### src/rtl/btn_pkg.sv
// Shared definitions for the push-button conditioning chain: repeat FSM
// encoding and default timing derived from the 100 MHz system clock.
`timescale 1ns/1ps
package btn_pkg;

  localparam int CLK_HZ              = 100000000;
  localparam int DEF_DEBOUNCE_CYCLES = CLK_HZ / 100;
  localparam int DEF_REPEAT_DELAY    = CLK_HZ / 2;
  localparam int DEF_REPEAT_RATE     = CLK_HZ / 10;

  typedef enum logic [1:0] {
    IDLE   = 2'd0,
    DELAY  = 2'd1,
    REPEAT = 2'd2,
    HOLD   = 2'd3
  } rpt_state_e;

  // One spare bit above the largest count so the counter can never wrap.
  function automatic int cnt_width(input int limit);
    return $clog2(limit) + 1;
  endfunction

endpackage

### src/rtl/btn_channel.sv
// One button channel: two-flop synchroniser, debouncer with glitch
// rejection, and the auto-repeat FSM that produces count strobes.
`timescale 1ns/1ps
module btn_channel
  import btn_pkg::*;
#(
  parameter int ACTIVE_LOW      = 1,
  parameter int DEBOUNCE_CYCLES = DEF_DEBOUNCE_CYCLES,
  parameter int REPEAT_DELAY    = DEF_REPEAT_DELAY,
  parameter int REPEAT_RATE     = DEF_REPEAT_RATE
) (
  input  logic clk,
  input  logic rst_n,
  input  logic btn_raw,
  input  logic repeat_en,
  output logic level,
  output logic press,
  output logic btn_release,
  output logic btn_event
);

  localparam int DBW     = cnt_width(DEBOUNCE_CYCLES);
  localparam int RPT_MAX = (REPEAT_DELAY > REPEAT_RATE) ? REPEAT_DELAY : REPEAT_RATE;
  localparam int RPW     = cnt_width(RPT_MAX);

  localparam logic [DBW-1:0] DB_LAST    = DBW'(DEBOUNCE_CYCLES - 1);
  localparam logic [RPW-1:0] DELAY_LAST = RPW'(REPEAT_DELAY - 1);
  localparam logic [RPW-1:0] RATE_LAST  = RPW'(REPEAT_RATE - 1);
  localparam logic           INACTIVE   = (ACTIVE_LOW != 0);

  logic           sync1_q, sync1_d;
  logic           sync2_q, sync2_d;
  logic [DBW-1:0] db_cnt_q, db_cnt_d;
  logic           level_q, level_d;
  logic           press_q, press_d;
  logic           release_q, release_d;
  logic           rep_q, rep_d;
  logic [RPW-1:0] rcnt_q, rcnt_d;
  rpt_state_e     state_q, state_d;

  logic pressed;
  logic mismatch;
  logic db_done;

  always_ff @(posedge clk or negedge rst_n) begin
    if (!rst_n) begin
      sync1_q   <= INACTIVE;
      sync2_q   <= INACTIVE;
      db_cnt_q  <= '0;
      level_q   <= 1'b0;
      press_q   <= 1'b0;
      release_q <= 1'b0;
      rep_q     <= 1'b0;
      rcnt_q    <= '0;
      state_q   <= IDLE;
    end else begin
      sync1_q   <= sync1_d;
      sync2_q   <= sync2_d;
      db_cnt_q  <= db_cnt_d;
      level_q   <= level_d;
      press_q   <= press_d;
      release_q <= release_d;
      rep_q     <= rep_d;
      rcnt_q    <= rcnt_d;
      state_q   <= state_d;
    end
  end

  // Any cycle where the sample agrees with the accepted level restarts the count.
  always_comb begin
    sync1_d   = btn_raw;
    sync2_d   = sync1_q;
    pressed   = sync2_q ^ INACTIVE;
    mismatch  = (pressed != level_q);
    db_done   = mismatch && (db_cnt_q == DB_LAST);
    db_cnt_d  = (!mismatch || db_done) ? '0 : db_cnt_q + DBW'(1);
    level_d   = db_done ? ~level_q : level_q;
    press_d   = db_done && !level_q;
    release_d = db_done && level_q;
  end

  // Release takes priority over a due repeat so no strobe accompanies it.
  always_comb begin
    state_d = state_q;
    rcnt_d  = rcnt_q;
    rep_d   = 1'b0;
    case (state_q)
      IDLE: begin
        if (press_d) begin
          state_d = repeat_en ? DELAY : HOLD;
          rcnt_d  = '0;
        end
      end
      DELAY, REPEAT: begin
        if (release_d) begin
          state_d = IDLE;
          rcnt_d  = '0;
        end else if (!repeat_en) begin
          state_d = HOLD;
          rcnt_d  = '0;
        end else if (rcnt_q == ((state_q == DELAY) ? DELAY_LAST : RATE_LAST)) begin
          state_d = REPEAT;
          rcnt_d  = '0;
          rep_d   = 1'b1;
        end else begin
          rcnt_d  = rcnt_q + RPW'(1);
        end
      end
      HOLD: begin
        if (release_d) begin
          state_d = IDLE;
        end
      end
      default: begin
        state_d = IDLE;
        rcnt_d  = '0;
      end
    endcase
  end

  assign level       = level_q;
  assign press       = press_q;
  assign btn_release = release_q;
  assign btn_event   = press_q | rep_q;

endmodule

### src/rtl/button_conditioner.sv
// Conditions the raw push-button pins into clean levels, edge pulses and
// auto-repeat count strobes; one independent channel per button.
`timescale 1ns/1ps
module button_conditioner
  import btn_pkg::*;
#(
  parameter int N_BTN           = 5,
  parameter int ACTIVE_LOW      = 1,
  parameter int DEBOUNCE_CYCLES = DEF_DEBOUNCE_CYCLES,
  parameter int REPEAT_DELAY    = DEF_REPEAT_DELAY,
  parameter int REPEAT_RATE     = DEF_REPEAT_RATE
) (
  input  logic             Clk,
  input  logic             Reset,
  input  logic [N_BTN-1:0] Btn_Raw,
  input  logic [N_BTN-1:0] Repeat_En,
  output logic [N_BTN-1:0] Btn_Level,
  output logic [N_BTN-1:0] Btn_Press,
  output logic [N_BTN-1:0] Btn_Release,
  output logic [N_BTN-1:0] Btn_Event
);

  for (genvar i = 0; i < N_BTN; i++) begin : g_chan
    btn_channel #(
      .ACTIVE_LOW      (ACTIVE_LOW),
      .DEBOUNCE_CYCLES (DEBOUNCE_CYCLES),
      .REPEAT_DELAY    (REPEAT_DELAY),
      .REPEAT_RATE     (REPEAT_RATE)
    ) u_chan (
      .clk         (Clk),
      .rst_n       (Reset),
      .btn_raw     (Btn_Raw[i]),
      .repeat_en   (Repeat_En[i]),
      .level       (Btn_Level[i]),
      .press       (Btn_Press[i]),
      .btn_release (Btn_Release[i]),
      .btn_event   (Btn_Event[i])
    );
  end

endmodule
### config.mk
export PLATFORM = asap7
export DESIGN_NAME = button_conditioner
export DESIGN_NICKNAME = d
export VERILOG_FILES = /design/src/rtl/btn_pkg.sv /design/src/rtl/btn_channel.sv /design/src/rtl/button_conditioner.sv
export SDC_FILE = /design/constraint.sdc
export NUM_CORES = 1
export LEC_CHECK = 0
export BUFFER_PORTS_ARGS = -buffer_cell BUFx4_ASAP7_75t_R
export CORE_ASPECT_RATIO = 2
export CORE_UTILIZATION = 60
export CORNER = TC
export CTS_BUF_LIST = BUFx4_ASAP7_75t_R BUFx8_ASAP7_75t_R BUFx16f_ASAP7_75t_R
export DETAILED_ROUTE_END_ITERATION = 8
export GPL_TIMING_DRIVEN = 1
export PLACE_DENSITY = 0.82
export SLEW_MARGIN = 5
export SYNTH_ARGS = -nofsm -noshare
export SYNTH_HDL_FRONTEND = slang
export SYNTH_SLANG_ARGS = --single-unit
### constraint.sdc
# times in ps, capacitances in fF
create_clock -name Clk -period 990 [get_ports Clk]
set_input_delay 99 -clock Clk [delete_from_list [all_inputs] [get_ports Clk]]
set_output_delay 99 -clock Clk [all_outputs]
set_load 2 [all_outputs]
## After elaboration in Yosys (flattened, before gate mapping)

Cells that the tools add are included.

- Logic and storage cells: 260
- Register bits after elaboration: 280
- Output and inout bits: 20

- Equality and inequality tests: 45
- Multiplexer cells: 90
- Reduce and logical (&&, ||, !) cells: 55
- Bitwise logic cells: 15
- Add/subtract/negate cells: 10

Operator list:

| kind | number |
|---|---|
| two-way mux 27 bit | 20 |
| case mux 27 bit (2 select lines) | 5 |
| adder 27 x 1 -> 27 bit, second input constant | 5 |
| == test 27 bit | 5 |
| two-way mux 26 bit | 5 |
| adder 21 x 1 -> 21 bit, second input constant | 5 |
| == test 21 x 20 -> 1 bit, second input constant | 5 |
| two-way mux 21 bit | 5 |
| two-way mux 2 bit | 30 |
| case mux 2 bit (3 select lines) | 5 |
| == test 2 bit, second input constant | 10 |
| two-way mux 1 bit | 20 |
| inequality test 2 x 1 -> 1 bit, second input constant | 10 |
| inequality test 4 x 2 -> 1 bit, second input constant | 5 |
| logical AND 1 bit | 15 |
| AND reduction 3 bit | 5 |
| == test 2 x 1 -> 1 bit, second input constant | 5 |
| zero test 1 bit | 10 |
| zero test 2 bit | 5 |
| NOT 1 bit | 10 |
| AND reduction 2 bit | 5 |
| nonzero test 2 bit | 5 |
| OR reduction 2 bit | 5 |
| logical OR 1 bit | 5 |
| other kinds (2) | 10 |

## Depth between registers and ports, before layout

Gate-level depths: netlist of the first run.

- Word-level depth: 7
- Mapped depth: 9

## Cells and area by module

From an unflattened synthesis of the first run, not the netlist that was laid out.

- Cell total of the unflattened synthesis: 1588
- Area, all modules: 232.114 um^2

Modules (own cells, without submodules):

| module | area an instance (um^2) | cells each | times used | seq. area each (um^2) |
|---|---|---|---|---|
| btn_channel at g_chan[0].u_chan ... | 46.379 | 316 | 4 | 21.228 |
| btn_channel at g_chan[4].u_chan | 46.598 | 324 | 1 | 21.228 |

## Least setup slack after synthesis of the first run

OpenSTA, ideal clock, no wires.

- Path kind: register -> register
- From: register g_chan[2].u_chan.db_cnt_q[0]
- To: register g_chan[2].u_chan.db_cnt_q[19]
- Library setup time: 20.0 ps
- Data required time: 970.0 ps
- Cell stages (with the launch flop): 9
- Path slack: 607.0 ps
- Arrival time: 362.9 ps
- Path through: DFFASRHQNx1 > OR5x1 > BUFx3 > OR5x1 > OR4x1 > BUFx2 > OR4x1 > NAND2x1 > OA211x2

- Word-level cells in the longest chain between the ends: 4
- Elaborated cells on any way between the ends: 5

RTL lines:

| item | RTL line | RTL |
|---|---|---|
| from (decl) | btn_channel.sv:33 | `logic [DBW-1:0] db_cnt_q, db_cnt_d;` |
| from (signal assigned) | btn_channel.sv:59 | `db_cnt_q <= db_cnt_d;` |
| branches (longest 3 deep; another with adder 21 x 1 -> 21 bit) | n/a |  |
| two-way mux 21 bit (*) | btn_channel.sv:76 | `db_cnt_d = (!mismatch \|\| db_done) ? '0 : db_cnt_q + DBW'(1);` |
| named net g_chan[2].u_chan.db_cnt_d[19] | btn_channel.sv:33 |  |

Mark *: on every way through the listed nets, which the timed path passes.
A chain may end at the register's enable or synchronous reset.

## Final worst setup path of the first run

- From: register g_chan[4].u_chan.db_cnt_q[0]
- To: register g_chan[4].u_chan.rcnt_q[16]

- Word-level cells in the longest chain between the ends: 5
- Elaborated cells on any way between the ends: 8

RTL lines:

| item | RTL line | RTL |
|---|---|---|
| from (decl) | btn_channel.sv:33 |  |
| from (signal assigned) | btn_channel.sv:59 |  |
| == test 21 x 20 -> 1 bit (*) | btn_channel.sv:75 | `db_done = mismatch && (db_cnt_q == DB_LAST);` |
| logical AND 1 bit (*) | btn_channel.sv:75 |  |
| logical AND 1 bit (on tied branches) | btn_channel.sv:79, btn_channel.sv:78 |  |
| two-way mux 27 bit or inequality test 2 x 1 -> 1 bit (tied branches) | n/a |  |
| case mux 27 bit (2 select lines) or AND reduction 2 bit (tied branches) | n/a |  |
| to (signal assigned) | btn_channel.sv:64 | `rcnt_q <= rcnt_d;` |
| to (decl) | btn_channel.sv:38 | `logic [RPW-1:0] rcnt_q, rcnt_d;` |

Every way passes the cells marked *; elsewhere a longest branch is shown, timed or not.

==> metrics.cfg, run 1 <==
[synth]
ys_seq_area_share_pct = 45.1
synth_top_area_share_pct = 45.1
syn-cell-area_um2 = 235
ys_types = 36
ys_warn_count = 1
syn_inst = 1694
synth.largest_area_cell = DFFASRHQNx1
syn_avg_cell_area_um2 = 0.139
ys_ff_latch = 280
synth_area_leaders = DFFASRHQNx1 45%, AND3x1 6.2%, OR3x1 3.6%

[hold_path]
min_path_type = input port to asynchronous set/reset pin

[drt]
routedWlPerCell_um = 1.97
drcViolationCount = 0
wirelength_mm = 4.23
viasPerCell = 7.65
postRouteAntennaNets = 0
drt_iter0_markers = 452
first_pass_iters = 4
via_count = 16404

[pwr]
ir_drop_v = 0.00133
p_leak_nw = 184
power.density_nw_per_um2 = 1710
p_comb_share_pct = 5.7
clkPwrFrac_pct = 49.5
net-switching-power_w = 0.000136
switching_share_pct = 31.2
internal_power_w = 0.000301
p_seq_share_pct = 44.8

[die]
io_pins = 32
num_rows = 103
dieArea_um2 = 480
die_w_um = 16.0
initial_utilization_pct = 60.8
core_area_um2 = 387
fp.dieH_um = 30.0

[sta]
fin_crit_ps = 471
hold_ws_ps = 17.3
tightest_slew_ps = 224
max_freq_mhz = 2120
slew_viol_final = 0
rsz0062_at_grt = no
hold_violations = 0
relSlewSlack_pct = 30.0
worst_clock_skew_ps = 9.37
tns_ps = 0
fin_crit_sh_pct = 47.6
setup_violations = 0

[layout]
utilization_pct = 65.9
n_fill_cell = 1987
final-seq-area_um2 = 106
antenna_cells = 0
nNetsFinal = 1941
stdcell_count = 2143
syn2layout_area_growth_pct = 8.45
multi_input_area_um2 = 114
drive_gt1_share_pct = 16.6

[outcome]
status = complete, no violations

[clock_tree]
clockBufferDepth = 3
cts_tree = done
numCtsBuffers = 15
htreeDepth = 1
clk_pin_slew_ps = 19
cts_setup_buffers = 0
cts_hold_buf = 0
worstSkewPairLatency_ps = 85
cts_root_buf = BUFx8
cts_resized = 0
cts_num_sinks = 280

[placement]
dp_hpwl_mm = 2.97
place_inst = 2118
port_buffers = 31
place_congestion = 0.557

[setup_path]
crit_chain = OR5x1 > OR2x2 > OR5x1 > AND4x1 > AND2x2 > AO22x1
endpoint_kind = flop
required_ps = 1067
start_kind = flop
cpMostUsedCell = OR5x1
r2r_slack_ps = 519
cp_top_family = simple AND/OR/NAND/NOR gates
cpMaxStageDelayCell = AND4x1
path_max_fanout = 30
crit_buf_inv = 0
cpPeakStageDelay_ps = 89
path_class = flop to flop
cp.arrival_ps = 549

[grt]
grt_pass1_vias = 15340
gr-usage-all-layers_pct = 10.4
grt_overflow = 0
grt_pass1_wl_mm = 6.96
grt_start_max_net_pins = 79

[job]
maxCapViolations = 0

[flip-flops by register name (all words and copies together), names as in the netlist]
signal	cells
g_chan.u_chan.btn_release	5
g_chan.u_chan.db_cnt_q	105
g_chan.u_chan.level	5
g_chan.u_chan.press	5
g_chan.u_chan.rcnt_q	135
g_chan.u_chan.rep_q	5
g_chan.u_chan.state_q	10
g_chan.u_chan.sync1_q	5
g_chan.u_chan.sync2_q	5
[power groups by stage]
stage / combinational (W) / clock (W) / sequential [W]
after floorplan: 0.0000155 / 0 / 0.000201
after global placement: 0.0000242 / 0 / 0.000201
after detailed placement: 0.0000244 / 0 / 0.000201
after CTS: 0.0000245 / 0.000219 / 0.000196
after global routing: 0.0000267 / 0.000227 / 0.000196
final: 0.0000249 / 0.000216 / 0.000196
[through the flow]
stage	area, um^2	power (W)	setup slack, ps
floorplan	248	0.000216	607
global placement	250	0.000225	535
detailed placement	250	0.000226	529
CTS	255	0.000439	524
global route	255	0.000449	503
finish	255	0.000437	519
[layout by cell type (no fill, tap or decap), drive strengths merged, types with 55 or more instances in the layout]
| cell type | instances |
|---|---|
| DFFASRHQN | 280 |
| TIEHI | 280 |
| INV | 202 |
| AND3 | 167 |
| OR3 | 98 |
| NAND2 | 95 |
| NOR2 | 92 |
| AO21 | 89 |
| AND2 | 86 |
| OR4 | 67 |
| OR2 | 55 |
[final cells by class]
type / count / area share, %
tap: 206 / 2.35
timing repair buffer: 34 / 1.39
multi-input combinational: 1124 / 44.5
tie: 280 / 4.80
clock buffer: 17 / 1.82
inverter: 194 / 3.32
sequential: 280 / 41.6
clock inverter: 8 / 0.245
[worst reg2reg max path: stages (launching register included)]
cell         delay, ps
DFFASRHQNx1         77
OR5x1               72
OR2x2               42
OR5x1               57
AND4x1              89
AND2x2              81
AO22x1              48
[cells in the mapped netlist]
library cell,number
OR5x1,41
NAND3x1,3
OA211x2,32
AO21x2,10
BUFx6f,2
AOI211x1,2
XNOR2x2,24
AND5x1,15
NOR3x1,11
AOI22x1,3
TIEHIx1,1
OA21x2,29
OAI21x1,48
BUFx2,88
BUFx3,5
AOI21x1,14
NAND2x1,95
XOR2x2,19
OR3x1,98
AO211x2,2
MAJx2,2
DFFASRHQNx1,280
OR2x2,55
OAI22x1,5
OA31x2,2
AO21x1,79
AO22x1,9
AND3x1,167
OR4x1,67
INVx1,194
AO221x1,21
NOR2x1,92
AO31x2,2
AO32x1,51
AND4x1,40
AND2x2,86
[path summary, 6_finish.rpt]
kind | startpoint | end | cells after the start
worst max-delay path | g_chan[4].u_chan.db_cnt_q[0] | g_chan[4].u_chan.rcnt_q[16] | 6
worst min-delay path | Reset | g_chan[3].u_chan.rcnt_q[9] | 1
worst max register to register | g_chan[4].u_chan.db_cnt_q[0] | g_chan[4].u_chan.rcnt_q[16] | 6
worst min register to register | g_chan[2].u_chan.sync1_q | g_chan[2].u_chan.sync2_q | 1
max in group asynchronous | Reset | g_chan[0].u_chan.sync2_q | 2
min in group Clk | Btn_Raw[2] | g_chan[2].u_chan.sync1_q | 1
[routing by layer]
layer | routed length (um) | GRT usage (%)
M5 | 62 | 1.59
M7 | 0 | 0
M4 | 274 | 1.05
M6 | 0 | 0
M3 | 2580 | 26.4
M2 | 1310 | 20.3
[kinds of logic (layout without fill, tap and decap cells)]
kind of cell / Yosys count / after routing / share of synthesized area [%]
buffers and inverters: 289 / 253 / 6.64
adders and majority gates: 2 / 2 / 0.111
other: 1 / 280 / 0.0186
DFF: 280 / 280 / 45.1
and+or+nand+nor: 770 / 770 / 30.4
AOI/OAI and AO/OA: 309 / 309 / 14.8
xor gates and xnor gates: 43 / 43 / 2.93
Note: power is estimated with default switching activity, not from simulation.
==> inputs of run 2 (changes only) <==
- ABC_AREA: default -> 1
- clock period: 990 -> 475 ps (I/O delays scaled with it)
==> metrics.cfg, run 2 <==
[clock_tree]
numCtsBuffers = 15  ; unchanged
cts_num_sinks = 280  ; unchanged
clk_pin_slew_ps = 18  ; was 19 ps
worstSkewPairLatency_ps = 84  ; was 85 ps
cts_tree = done  ; unchanged
htreeDepth = 1  ; unchanged
cts_root_buf = BUFx8  ; unchanged
clockBufferDepth = 3  ; unchanged

[synth]
synth-main-ff-cell = DFFASRHQNx1  ; unchanged
synthTopCellsByCount = 280 x DFFASRHQNx1, 252 x INVx1, 223 x NAND2x1  ; was 280 x DFFASRHQNx1, 194 x INVx1, 167 x AND3x1
syn-cell-area_um2 = 263  ; was 235 um^2
ys_types = 42  ; was 36
synth_area_leaders = DFFASRHQNx1 40%, NAND2x1 7.4%, NOR2x1 6.9%  ; was DFFASRHQNx1 45%, AND3x1 6.2%, OR3x1 3.6%
syn_avg_cell_area_um2 = 0.141  ; was 0.139 um^2
synth.largest_area_cell = DFFASRHQNx1  ; unchanged
ys_ff_latch = 280  ; unchanged
ys_async_sr_fraction_pct = 100  ; unchanged
syn_inst = 1863  ; was 1694
yosysMostFrequentCell = DFFASRHQNx1  ; unchanged
ys_warn_count = 1  ; unchanged
synth_top_area_share_pct = 40.4  ; was 45.1%
ys_seq_area_share_pct = 40.4  ; was 45.1%

[drt]
routedWlPerCell_um = 1.82  ; was 1.97 um
wirelength_mm = 4.33  ; was 4.23 mm
viasPerCell = 6.73  ; was 7.65
drt_iter0_markers = 291  ; was 452
drcViolationCount = 0  ; unchanged
route.m3.wl_mm = 2.73  ; was 2.58 mm
wl_m2_mm = 1.31  ; about the same
via_count = 15995  ; was 16404
postRouteAntennaNets = 0  ; unchanged
dr_wl_m4_um = 235  ; was 274 um
first_pass_iters = 6  ; was 4

[placement]
dp_hpwl_mm = 3.28  ; was 2.97 mm
place_congestion = 0.569  ; was 0.557
port_buffers = 31  ; unchanged
place_inst = 2333  ; was 2118

[sta]
worst_clock_skew_ps = 8.49  ; was 9.37 ps
setup_violations = 0  ; unchanged
tightest_slew_ps = 190  ; was 224 ps
max_freq_mhz = 2500  ; was 2120 MHz
tns_ps = 0  ; unchanged
relSlewSlack_pct = 40.6  ; was 30.0%
fin_crit_ps = 401  ; was 471 ps
slew_viol_final = 0  ; unchanged
hold_violations = 0  ; unchanged
rsz0062_at_grt = no  ; unchanged
fin_crit_sh_pct = 84.3  ; was 47.6%

[die]
initial_utilization_pct = 60.6  ; was 60.8%
num_rows = 109  ; was 103
core_area_um2 = 434  ; was 387 um^2
fp.dieH_um = 31.6  ; was 30.0 um
dieArea_um2 = 531  ; was 480 um^2
io_pins = 32  ; unchanged
die_w_um = 16.8  ; was 16.0 um

[setup_path]
path_max_fanout = 19  ; was 30
cpPeakStageDelay_ps = 87  ; was 89 ps
worstReg2RegEnd = g_chan[1].u_chan.rcnt_q[5]  ; was g_chan[4].u_chan.rcnt_q[16]
required_ps = 531  ; was 1067 ps
crit_buf_inv = 0  ; unchanged
cp.arrival_ps = 456  ; was 549 ps
r2r_slack_ps = 74  ; was 519 ps
cpMostUsedCell = NOR2x1  ; was OR5x1
cp_top_family = simple AND/OR/NAND/NOR gates  ; unchanged
crit_chain = AND2x4 > NAND3x2 > NOR2x1 > NAND3x1 > NOR2x1 > AOI21x1 > NOR2x2 > OAI22x1  ; was OR5x1 > OR2x2 > OR5x1 > AND4x1 > AND2x2 > AO22x1
reg2reg_depth = 8  ; was 6
path_class = flop to flop  ; unchanged
cpMaxStageDelayCell = DFFASRHQNx1  ; was AND4x1
start_kind = flop  ; unchanged
timing.rr.start = g_chan[1].u_chan.db_cnt_q[12]  ; was g_chan[4].u_chan.db_cnt_q[0]
endpoint_kind = flop  ; unchanged

[layout]
antenna_cells = 0  ; unchanged
reg_top3 = g_chan.u_chan.rcnt_q x135, g_chan.u_chan.db_cnt_q x105, g_chan.u_chan.state_q x10  ; unchanged
syn2layout_area_growth_pct = 8.69  ; was 8.45%
utilization_pct = 65.9  ; about the same
final_cell_mix = 280 x DFFASRHQNx1, 280 x TIEHIx1, 252 x INVx1, 223 x NAND2x1, 206 x NOR2x1  ; was 280 x DFFASRHQNx1, 280 x TIEHIx1, 194 x INVx1, 167 x AND3x1, 98 x OR3x1
n_fill_cell = 2250  ; was 1987
top_register = g_chan.u_chan.rcnt_q  ; unchanged
stdcell_count = 2377  ; was 2143
largest_reg_flops = 135  ; unchanged
nNetsFinal = 2164  ; was 1941
drive_gt1_share_pct = 16.7  ; was 16.6%

[hold_path]
holdPathStages = 3
min_path_type = input port to flop  ; was input port to asynchronous set/reset pin
holdPathEnd = g_chan[1].u_chan.sync1_q
min_from = Btn_Raw[1]

[pwr]
ir_drop_v = 0.00350  ; was 0.00133 V
p_leak_nw = 241  ; was 184 nW
power.density_nw_per_um2 = 3550  ; was 1710 nW/um^2

[outcome]
status = complete, no violations  ; unchanged

[grt]
grt_pass1_wl_mm = 7.31  ; was 6.96 mm
grt_start_max_net_pins = 61  ; was 79
gr-usage-all-layers_pct = 10.0  ; was 10.4%
grt_overflow = 0  ; unchanged
grt_pass1_vias = 15938  ; was 15340

[job]
maxCapViolations = 0  ; unchanged

==> run 2: changes by cell type in the layout (fill, tap and decap cells not counted), moves of 41 or more <==
cell,before,now
XOR2x2,19,112
OAI21x1,48,98
OR5x1,41,0
AO32x1,51,0
OR2x2,55,6
NAND2x1,95,223
NAND3x1,3,47
INVx1,194,252
OAI22x1,5,84
OR3x1,98,22
OR4x1,67,9
NOR2x1,92,206
==> run 2: where the power goes <==
part / total (W) / switching, W / internal [W]
clock network: 0.000461 / 0.000237 / 0.000224
logic: 0.0000577 / 0.0000443 / 0.0000133
registers: 0.000495 / 0.00000413 / 0.000491
==> run 2: worst max path at each step <==
stage                     depth (start not counted)                         end  slack [ps]                     startpoint
after floorplan                                  11  g_chan[3].u_chan.rcnt_q[0]         149   g_chan[3].u_chan.db_cnt_q[0]
after global placement                            8  g_chan[1].u_chan.rcnt_q[3]          95  g_chan[1].u_chan.db_cnt_q[12]
after detailed placement                          8  g_chan[1].u_chan.rcnt_q[9]          86  g_chan[1].u_chan.db_cnt_q[12]
after CTS                                         8  g_chan[1].u_chan.rcnt_q[9]          79  g_chan[1].u_chan.db_cnt_q[12]
after global routing                              8  g_chan[1].u_chan.rcnt_q[9]          60  g_chan[1].u_chan.db_cnt_q[12]
final                                             8  g_chan[1].u_chan.rcnt_q[5]          74  g_chan[1].u_chan.db_cnt_q[12]
==> run 2: final cells by class <==
cell class	instances	area [um^2]	area share, %
well taps	218	6.36	2.22
tie cells	280	12.2	4.29
multi-input cells	1252	138	48.3
clock buffers	18	4.90	1.71
repair buffers	62	5.99	2.10
flip-flops and latches	280	106	37.1
clock inverters	6	0.554	0.194
inverters	261	11.6	4.06
==> run 2: logic make-up (layout without fill, tap and decap cells) <==
group	Yosys count	in the layout	share of synthesized area, %
other	1	280	0.0166
AO/OA/AOI/OAI	295	295	13.7
XOR/XNOR	141	141	8.61
flip-flops	280	280	40.4
AND/OR/NAND/NOR	816	816	30.1
buffers and inverters	330	347	7.13
==> run 2: stage by stage <==
step           total power (W)  hold slack, ps  cell area, um^2  setup slack [ps]
5_1_grt                0.00104           0.340              286              60.4
3_5_place_dp          0.000562            47.7              279              86.2
4_1_cts                0.00102           0.244              286              78.8
6_report               0.00101            5.10              286              74.5
3_3_place_gp          0.000562            47.1              279              94.9
2_1_floorplan         0.000542            20.8              275               149
==> run 2: worst register-to-register path, stage by stage (launching register included) <==
cell         delay [ps]
DFFASRHQNx1          87
AND2x4               37
NAND3x2              15
NOR2x1               18
NAND3x1              17
NOR2x1               25
AOI21x1              60
NOR2x2               76
OAI22x1              40
==> run 2: metal layers <==
layer  up-vias  share of wire [%]  track usage (%)
M2        9116                 30             19.1
M3         564                 63             25.9
M4          35                5.4             1.04
M7           -                  0                0
M5           0                1.3             1.35
M6           0                  0                0
M1        6280                  -                -
==> run 2: timing repair <==
action,in CTS,in global routing
hold buffers,20,0
setup buffers,0,0
endpoints found under the hold margin,73,0
==> inputs of run 3 (changes only) <==
- clock period: 475 -> 390 ps (I/O delays scaled with it)
==> metrics.cfg, run 3 (synthesis results as in run 2) <==
[setup_path]
required_ps = 449  ; was 531 ps
path_class = flop to flop  ; unchanged
cp-endpoint = g_chan[2].u_chan.rcnt_q[18]  ; was g_chan[1].u_chan.rcnt_q[5]
endpoint_kind = flop  ; unchanged
r2r_slack_ps = 33  ; was 74 ps
worstReg2RegEnd = g_chan[2].u_chan.rcnt_q[18]  ; was g_chan[1].u_chan.rcnt_q[5]
path_max_fanout = 21  ; was 19
timing.rr.start = g_chan[2].u_chan.db_cnt_q[0]  ; was g_chan[1].u_chan.db_cnt_q[12]
cp.arrival_ps = 416  ; was 456 ps
crit_path_start = g_chan[2].u_chan.db_cnt_q[0]  ; was g_chan[1].u_chan.db_cnt_q[12]
start_kind = flop  ; unchanged
reg2reg_depth = 9  ; was 8

[sta]
fin_crit_sh_pct = 91.7  ; was 84.3%
timing.final.ws_setup_ps = 32.5  ; was 74.5 ps
rsz0062_at_grt = no  ; unchanged
fin_crit_ps = 357  ; was 401 ps
slew_viol_final = 0  ; unchanged
tns_ps = 0  ; unchanged
tightest_slew_ps = 157  ; was 190 ps
relSlewSlack_pct = 50.9  ; was 40.6%
worst_clock_skew_ps = 10.6  ; was 8.49 ps
max_freq_mhz = 2800  ; was 2500 MHz
setup_violations = 0  ; unchanged
hold_violations = 0  ; unchanged

[drt]
viasPerCell = 6.77  ; was 6.73
first_pass_iters = 4  ; was 6
drcViolationCount = 0  ; unchanged
routedWlPerCell_um = 1.79  ; was 1.82 um
drt_iter0_markers = 303  ; was 291
via_count = 16230  ; was 15995
wirelength_mm = 4.29  ; was 4.33 mm
postRouteAntennaNets = 0  ; unchanged

[outcome]
status = complete, no violations  ; unchanged

[layout]
top_register = g_chan.u_chan.rcnt_q  ; unchanged
syn2layout_area_growth_pct = 9.63  ; was 8.69%
reg_top3 = g_chan.u_chan.rcnt_q x135, g_chan.u_chan.db_cnt_q x105, g_chan.u_chan.state_q x10  ; unchanged
fin_area_um2 = 288  ; was 286 um^2
final_cell_mix = 280 x DFFASRHQNx1, 280 x TIEHIx1, 252 x INVx1, 223 x NAND2x1, 206 x NOR2x1  ; unchanged
antenna_cells = 0  ; unchanged
drive_gt1_share_pct = 17.5  ; was 16.7%
n_fill_cell = 2212  ; was 2250
largest_reg_flops = 135  ; unchanged
nNetsFinal = 2183  ; was 2164

[die]
io_pins = 32  ; unchanged
initial_utilization_pct = 60.6  ; unchanged
dieArea_um2 = 531  ; unchanged
num_rows = 109  ; unchanged
core_area_um2 = 434  ; unchanged
fp.dieH_um = 31.6  ; unchanged
die_w_um = 16.8  ; unchanged

[placement]
dpl_cell_area_um2 = 280  ; was 279 um^2
place_congestion = 0.571  ; was 0.569
dp_slack_ps = 39.1  ; was 86.2 ps
dp_hpwl_mm = 3.23  ; was 3.28 mm
port_buffers = 31  ; unchanged

[clock_tree]
clk_pin_slew_ps = 19  ; was 18 ps
clockBufferDepth = 3  ; unchanged
htreeDepth = 1  ; unchanged
cts_root_buf = BUFx8  ; unchanged
cts_tree = done  ; unchanged
worstSkewPairLatency_ps = 90  ; was 84 ps
numCtsBuffers = 16  ; was 15
cts_num_sinks = 280  ; unchanged

[job]
maxCapViolations = 0  ; unchanged

[grt]
grt_pass1_vias = 15964  ; was 15938
grt_overflow = 0  ; unchanged
grt_pass1_wl_mm = 7.27  ; was 7.31 mm
gr-usage-all-layers_pct = 9.94  ; was 10.0%
grt_start_max_net_pins = 70  ; was 61

[pwr]
power.density_nw_per_um2 = 4440  ; was 3550 nW/um^2
p_leak_nw = 245  ; was 241 nW
ir_drop_v = 0.00454  ; was 0.00350 V

[hold_path]
min_path_type = input port to flop  ; unchanged

==> run 3: cell count changes in the layout (fill, tap and decap cells not counted), sizes merged <==
| cell | before | now |
|---|---|---|
| BUF | 80 | 99 |
| INV | 267 | 269 |
| CKINVDC | 0 | 1 |
==> run 3: what timing repair did <==
| item | CTS | global route |
|---|---|---|
| hold endpoints to repair | 83 | 0 |
| hold buffers | 27 | 0 |
| setup buffers | 0 | 0 |
==> run 3: final cells by class <==
type / instances / area [um^2] / share of cell area, %
clock buffers: 19 / 5.22 / 1.81
clock inverters: 9 / 1.01 / 0.349
inverters: 261 / 11.6 / 4.02
multi-input cells: 1252 / 138 / 47.9
flip-flops and latches: 280 / 106 / 36.8
well taps: 218 / 6.36 / 2.21
tie cells: 280 / 12.2 / 4.25
repair buffers: 80 / 7.70 / 2.67
==> run 3: routing by layer <==
layer / track usage (%) / vias up / share of wire (%) / routed length [um]
M1: - / 6321 / - / -
M2: 19.5 / 9244 / 31 / 1340
M3: 25.2 / 621 / 62 / 2640
M4: 1.04 / 44 / 5.7 / 243
M5: 1.50 / 0 / 1.5 / 65
M6: 0 / 0 / 0 / 0
M7: 0 / - / 0 / 0
==> run 3: metrics by stage <==
step	hold slack (ps)	utilization, %	instances	power, W
floorplan	12.3	-	2142	0.000660
global placement	46.7	64.5	2344	0.000685
detailed placement	47.3	64.5	2344	0.000686
CTS	1.49	66.4	2399	0.00129
global route	1.33	66.4	2399	0.00131
finish	6.10	66.4	2399	0.00128
==> run 3: how the worst min path moves through the flow <==
| stage | from | to | depth (start not counted) |
|---|---|---|---|
| 6_report | Repeat_En[4] | g_chan[4].u_chan.rep_q | 4 |
| 5_1_grt | Repeat_En[4] | g_chan[4].u_chan.rep_q | 4 |
| 2_1_floorplan | Reset | g_chan[0].u_chan.sync1_q | 0 |
| 3_5_place_dp | g_chan[4].u_chan.sync1_q | g_chan[4].u_chan.sync2_q | 1 |
| 4_1_cts | Repeat_En[0] | g_chan[0].u_chan.state_q[0] | 4 |
| 3_3_place_gp | g_chan[4].u_chan.sync1_q | g_chan[4].u_chan.sync2_q | 1 |
==> run 3: report_power, final <==
part / total, W / internal (W) / switching (W)
Sequential: 0.000603 / 0.000598 / 0.00000506
Combinational: 0.0000724 / 0.0000177 / 0.0000545
Clock: 0.000604 / 0.000295 / 0.000309
Total: 0.00128 / 0.000910 / 0.000369
==> run 3: worst max-delay path, stage by stage (launching register included) <==
cell and delay (ps):
DFFASRHQNx1 78, NOR2x2 24, NAND2x1 28, NOR2x1 23, NAND3x1 26, NOR2x2 21, AOI21x1 24, NOR2x1 19
BUFx3 45, OAI22x1 30
